<file path="src/rtl/if_fetch_unit.sv">
// Instruction-fetch stage: PC register, direct-mapped instruction cache and
// single-line refill engine feeding the IF/ID pipeline register.
module if_fetch_unit #(
  parameter int          INDEX_BITS      = 4,
  parameter int          LINE_WORDS_LOG2 = 2,
  parameter logic [31:0] RESET_PC        = 32'h0000_0000
) (
  input  logic        clk,
  input  logic        rstn,
  input  logic        stall,
  input  logic        redirect_valid,
  input  logic [31:0] redirect_pc,
  output logic [31:0] pc_out,
  output logic [31:0] adder_out,
  output logic [31:0] instruction_out,
  output logic        hit,
  output logic        mem_req,
  output logic [31:0] mem_addr,
  input  logic        mem_ready,
  input  logic [31:0] mem_rdata
);

  localparam int LINES    = 1 << INDEX_BITS;
  localparam int WORDS    = 1 << LINE_WORDS_LOG2;
  localparam int IDX_LSB  = LINE_WORDS_LOG2 + 2;
  localparam int TAG_LSB  = IDX_LSB + INDEX_BITS;
  localparam int TAG_BITS = 32 - TAG_LSB;

  typedef enum logic {
    IDLE   = 1'b0,
    REFILL = 1'b1
  } state_t;

  state_t                       state_r;
  logic [31:0]                  pc_r;
  logic [LINE_WORDS_LOG2-1:0]   cnt_r;
  logic [INDEX_BITS-1:0]        ref_idx_r;
  logic [TAG_BITS-1:0]          ref_tag_r;
  logic                         mem_req_r;
  logic [31:0]                  mem_addr_r;
  logic [LINES-1:0]             valid_r;
  logic [TAG_BITS-1:0]          tag_r  [LINES];
  logic [31:0]                  data_r [LINES*WORDS];

  logic [LINE_WORDS_LOG2-1:0]   off_s;
  logic [INDEX_BITS-1:0]        idx_s;
  logic [TAG_BITS-1:0]          tag_s;
  logic                         lookup_hit_s;
  logic                         hit_s;
  logic                         last_beat_s;
  logic                         beat_s;

  assign off_s       = pc_r[IDX_LSB-1:2];
  assign idx_s       = pc_r[TAG_LSB-1:IDX_LSB];
  assign tag_s       = pc_r[31:TAG_LSB];
  assign last_beat_s = (cnt_r == {LINE_WORDS_LOG2{1'b1}});
  assign beat_s      = (state_r == REFILL) && mem_ready;

  // Cache lookup and fetch-valid qualification
  always_comb begin
    lookup_hit_s = 1'b0;
    hit_s        = 1'b0;
    if (state_r == IDLE && valid_r[idx_s] && tag_r[idx_s] == tag_s) begin
      lookup_hit_s = 1'b1;
    end else begin
      lookup_hit_s = 1'b0;
    end
    hit_s = lookup_hit_s && !stall && !redirect_valid;
  end

  // Output drive: instruction is forced to zero whenever it is not a capture
  always_comb begin
    instruction_out = 32'h0000_0000;
    if (hit_s) begin
      instruction_out = data_r[{idx_s, off_s}];
    end else begin
      instruction_out = 32'h0000_0000;
    end
  end

  assign hit       = hit_s;
  assign pc_out    = pc_r;
  assign adder_out = pc_r + 32'd4;
  assign mem_req   = mem_req_r;
  assign mem_addr  = mem_addr_r;

  // Program counter: redirect beats hit, otherwise hold
  always_ff @(posedge clk or negedge rstn) begin
    if (!rstn) begin
      pc_r <= RESET_PC;
    end else if (redirect_valid) begin
      pc_r <= redirect_pc & 32'hFFFF_FFFC;
    end else if (hit_s) begin
      pc_r <= pc_r + 32'd4;
    end else begin
      pc_r <= pc_r;
    end
  end

  // Refill FSM; a redirect never aborts an in-flight line
  always_ff @(posedge clk or negedge rstn) begin
    if (!rstn) begin
      state_r    <= IDLE;
      cnt_r      <= '0;
      ref_idx_r  <= '0;
      ref_tag_r  <= '0;
      mem_req_r  <= 1'b0;
      mem_addr_r <= 32'h0000_0000;
      valid_r    <= '0;
    end else begin
      case (state_r)
        IDLE: begin
          if (!lookup_hit_s && !redirect_valid) begin
            state_r    <= REFILL;
            cnt_r      <= '0;
            ref_idx_r  <= idx_s;
            ref_tag_r  <= tag_s;
            mem_req_r  <= 1'b1;
            mem_addr_r <= {pc_r[31:IDX_LSB], {IDX_LSB{1'b0}}};
          end
        end
        REFILL: begin
          if (mem_ready) begin
            cnt_r      <= cnt_r + LINE_WORDS_LOG2'(1);
            mem_addr_r <= mem_addr_r + 32'd4;
            if (last_beat_s) begin
              valid_r[ref_idx_r] <= 1'b1;
              state_r            <= IDLE;
              mem_req_r          <= 1'b0;
            end
          end
        end
        default: begin
          state_r   <= IDLE;
          mem_req_r <= 1'b0;
        end
      endcase
    end
  end

  // Tag and data arrays carry no reset; the valid bits guard them
  always_ff @(posedge clk) begin
    if (beat_s) begin
      data_r[{ref_idx_r, cnt_r}] <= mem_rdata;
      if (last_beat_s) begin
        tag_r[ref_idx_r] <= ref_tag_r;
      end
    end
  end

endmodule
</file>
<file path="config.mk">
export PLATFORM = asap7
export DESIGN_NAME = if_fetch_unit
export DESIGN_NICKNAME = d
export VERILOG_FILES = /design/src/rtl/if_fetch_unit.sv
export SDC_FILE = /design/constraint.sdc
export NUM_CORES = 2
export LEC_CHECK = 0
export ABC_AREA = 0
export BUFFER_PORTS_ARGS = -buffer_cell BUFx2_ASAP7_75t_R
export CAP_MARGIN = 30
export CORE_ASPECT_RATIO = 1.5
export CORE_MARGIN = 1
export CORE_UTILIZATION = 63
export CORNER = TC
export CTS_CLUSTER_DIAMETER = 25
export CTS_CLUSTER_SIZE = 28
export DETAILED_ROUTE_END_ITERATION = 16
export PLACE_DENSITY_LB_ADDON = 0.1
export SLEW_MARGIN = 20
export SYNTH_ARGS = -nofsm -noshare
export SYNTH_HDL_FRONTEND = slang
export SYNTH_SLANG_ARGS = --single-unit
</file>
<file path="constraint.sdc">
# times in ps, capacitances in fF
create_clock -name clk -period 710 [get_ports clk]
set_clock_uncertainty 15 [all_clocks]
set_input_delay 35.5 -clock clk [delete_from_list [all_inputs] [get_ports clk]]
set_output_delay 35.5 -clock clk [all_outputs]
set_load 2 [all_outputs]
</file>
==> results by group <==
Clock network
  – CTS tree: done
  – Clock-pin slew on the worst setup and hold paths: 28 ps
  – Worst-case clock buffer depth: 3
  – TritonCTS Buffers: 100
  – Clock Tree Root: BUFx16f
  – Clock H-tree levels: 3
  – Clock latency on the worst-skew pair: 119 ps
  – Clk sinks: 2540

Logic synthesis
  – Sequential area share after synthesis: 0.427
  – Leading area contributor after synthesis: DFFHQNx1
  – Yosys top cell area share: 0.403
  – Netlist cell types: 40
  – Synthesis Warnings: 1
  – Async S/R FF share, synth: 0.0425
  – Synth Flop Type: DFFHQNx1
  – Largest cells by area after synthesis: DFFHQNx1 40%, AO21x1 11%, NOR2x1 7.8%
  – Synth Register Bits: 2540
  – Post-Syn Instances: 14.2k
  – Netlist Area Pre-Place: 0.00176 mm²
  – Post-Syn Area per Cell: 0.123 µm²

Power
  – Total design power: 16.5 mW
  – PwrDens: 9090 mW/mm²
  – Leakage: 1580 nW
  – Maximum vdd ir drop: 5.53 mV

Timing
  – Final WS setup: -42.5 ps
  – Max Slew Vio Count: 0
  – Slew headroom: 0.0771
  – Hold Violations, Final: 0
  – Slew @ Worst Pin: 295 ps
  – Unrepaired setup endpoints after global routing: true
  – Finish-stage setup viols: 33
  – Min cycle time layout: 752 ps
  – Part of the cycle the worst path needs: 1.06
  – Max Freq: 1.33 GHz

Critical path
  – Setup crit start kind: flop
  – CP top delay family: simple AND/OR/NAND/NOR gates
  – Worst path cell trace: BUFx3 -> BUFx6f -> BUFx6f -> BUFx10 -> NAND2x1 -> OA211x2 -> OR3x1 -> AND3x1 -> OR3x1 -> AND3x1 -> OA21x2 -> BUFx2
  – Worst Path Arrival: 702 ps
  – Worst Setup End Kind: primary output
  – Critical Path RT: 660 ps
  – Critical path fanouts, max: 123
  – Setup CP Type: reg -> out
  – Cell with the largest stage delay on the worst path: DFFASRHQNx1
  – WP buf/inv: 5
  – CP max stage delay: 58 ps

Route
  – DR vias: 128k
  – Residual DRC: 0
  – First drt pass iteration count: 5
  – Via density per instance: 8.82
  – WL final: 48100 µm
  – 1st-iter DRT viols: 2915
  – Wire per inst: 3.31 µm
  – ANT nets after route: 0

Hold path
  – Hold Crit Class: in -> reg

Placed design
  – Pre-CTS WS: 43.3 ps
  – Port Buf Inserts: 190
  – Hpwl dp: 29200 µm
  – Number of cells after detailed placement: 14.1k
  – Dpl cell area: 0.00173 mm²
  – Gpl congestion: 0.600

Finish
  – Most common cell after layout, fill and taps aside: DFFHQNx1
  – Layout Nets: 14.0k
  – Most frequent cells in the layout: 2432 x DFFHQNx1, 2167 x AO21x1, 1572 x NOR2x1, 1305 x NAND2x1, 1202 x INVx1
  – Fin cells: 14.5k
  – ANT cells: 0
  – Fraction of layout cells with a size suffix above 1: 0.209
  – Finished Cell Area: 0.00181 mm²
  – Layout area overhead: 2.97%

Run status
  – Failing checks: negative setup slack
  – Outcome: complete, but fails checks

Floorplan
  – Core area: 0.00278 mm²
  – Initial Utilization: 0.632
  – Top Ports: 199
  – Height of the die: 66.7 µm
  – Die W: 45.1 µm
  – Die area: 0.00301 mm²
  – Rows: 239

Global route
  – Vias in the first global route: 112k
  – Final global-route overflow total: 0
  – Largest net degree at the start of global routing: 197
  – Gr usage total: 0.183
  – First-pass GRT wire length: 68500 µm

Run
  – Maxcap violations: 0
state kept, by name, indices dropped and copies added, names as in the netlist:
signal,count
pc_out,30
mem_req,1
data_r,2048
mem_addr,30
ref_tag_r,24
tag_r,384
cnt_r,2
ref_idx_r,4
valid_r,16
state_r,1
routing by layer:
metal / routed length, µm / up-vias / part of all wire / track usage
M3: 25000 / 10100 / 0.52 / 0.409
M7: 4 / - / 0.000083 / 0.000127
M2: 15100 / 70800 / 0.31 / 0.397
M5: 1580 / 11 / 0.033 / 0.0388
M6: 5 / 2 / 0.00010 / 0
M1: - / 46300 / - / -
M4: 6470 / 849 / 0.13 / 0.0411
power by group:
part	leakage (nW)	switching [mW]	total (mW)	internal, mW
Sequential	560	1.24	8.49	7.24
Clock	75.2	1.37	2.84	1.46
Combinational	946	2.38	5.14	2.76
Total	1580	4.99	16.5	11.5
through the flow:
step	TNS, ps	hold slack (ps)	util
2_1_floorplan	0	-0.663	-
3_3_place_gp	0	36.3	0.622
3_5_place_dp	0	20.5	0.622
4_1_cts	-1101	0.0465	0.649
5_1_grt	-1028	12.9	0.651
6_report	-727	17.6	0.651
cell usage after synthesis, types with 3 or more instances:
cell type    instances
AND2x2             427
AND3x1             879
AND4x1              24
AO21x1            2167
AO22x1              15
AO33x2              10
AOI211x1            18
AOI21x1            314
AOI22x1             24
BUFx2             1448
BUFx3                3
DFFASRHQNx1        108
DFFHQNx1          2432
INVx1             1213
NAND2x1           1306
NAND3x1             21
NOR2x1            1574
NOR3x1               8
OA211x2           1173
OA21x2             154
OA221x2             10
OA33x2               4
OAI21x1             22
OR2x2               55
OR3x1              735
OR4x1               34
OR5x1               13
XNOR2x2             29
path summary, 6_finish.rpt:
check	startpoint	endpoint	slack [ps]	cells after the start
min	redirect_pc[17]	pc_out[17]	18	7
min reg2reg	tag_r[6][5]	tag_r[6][5]	37	1
max reg2reg	pc_out[4]	ref_tag_r[17]	57	15
max in group asynchronous	rstn	pc_out[4]	458	12
min in group asynchronous	rstn	pc_out[16]	25	9
max	pc_out[2]	instruction_out[12]	-42	12
worst reg2reg max path: cells and delay by family (launching register included):
family                 cells  stage delay (ps)
AO/OA/AOI/OAI              2               59
XOR/XNOR                   1               44
buffers and inverters      5              163
flip-flops                 1               64
AND/OR/NAND/NOR            7              278
cells by family after synthesis:
kind of cell / Yosys count / synth area share
xor+xnor: 31 / 0.00284
flops: 2540 / 0.427
compound gates: 3923 / 0.226
buf+inv: 2665 / 0.0905
other cells: 2 / 0.0000498
simple gates: 5076 / 0.254
what timing repair did:
item / CTS / global route
pin swaps: 7 / 3
setup buffers: 14 / 4
hold endpoints to repair: 964 / 0
hold buffers: 310 / 0
resized for setup: 90 / 2
cloned: 12 / 2
setup endpoints to repair: 37 / 33
cell type report:
cell class                 count  area (µm²)
fill                       14300         970
multi-input combinational   9030         849
sequential                  2540         750
timing repair buffer         911        88.5
inverter                    1213        53.4
clock buffer                 110        45.4
tap                          598        17.4
tie                          114        4.99
clock inverter                 5        1.20
(Power assumes the default switching activity.)
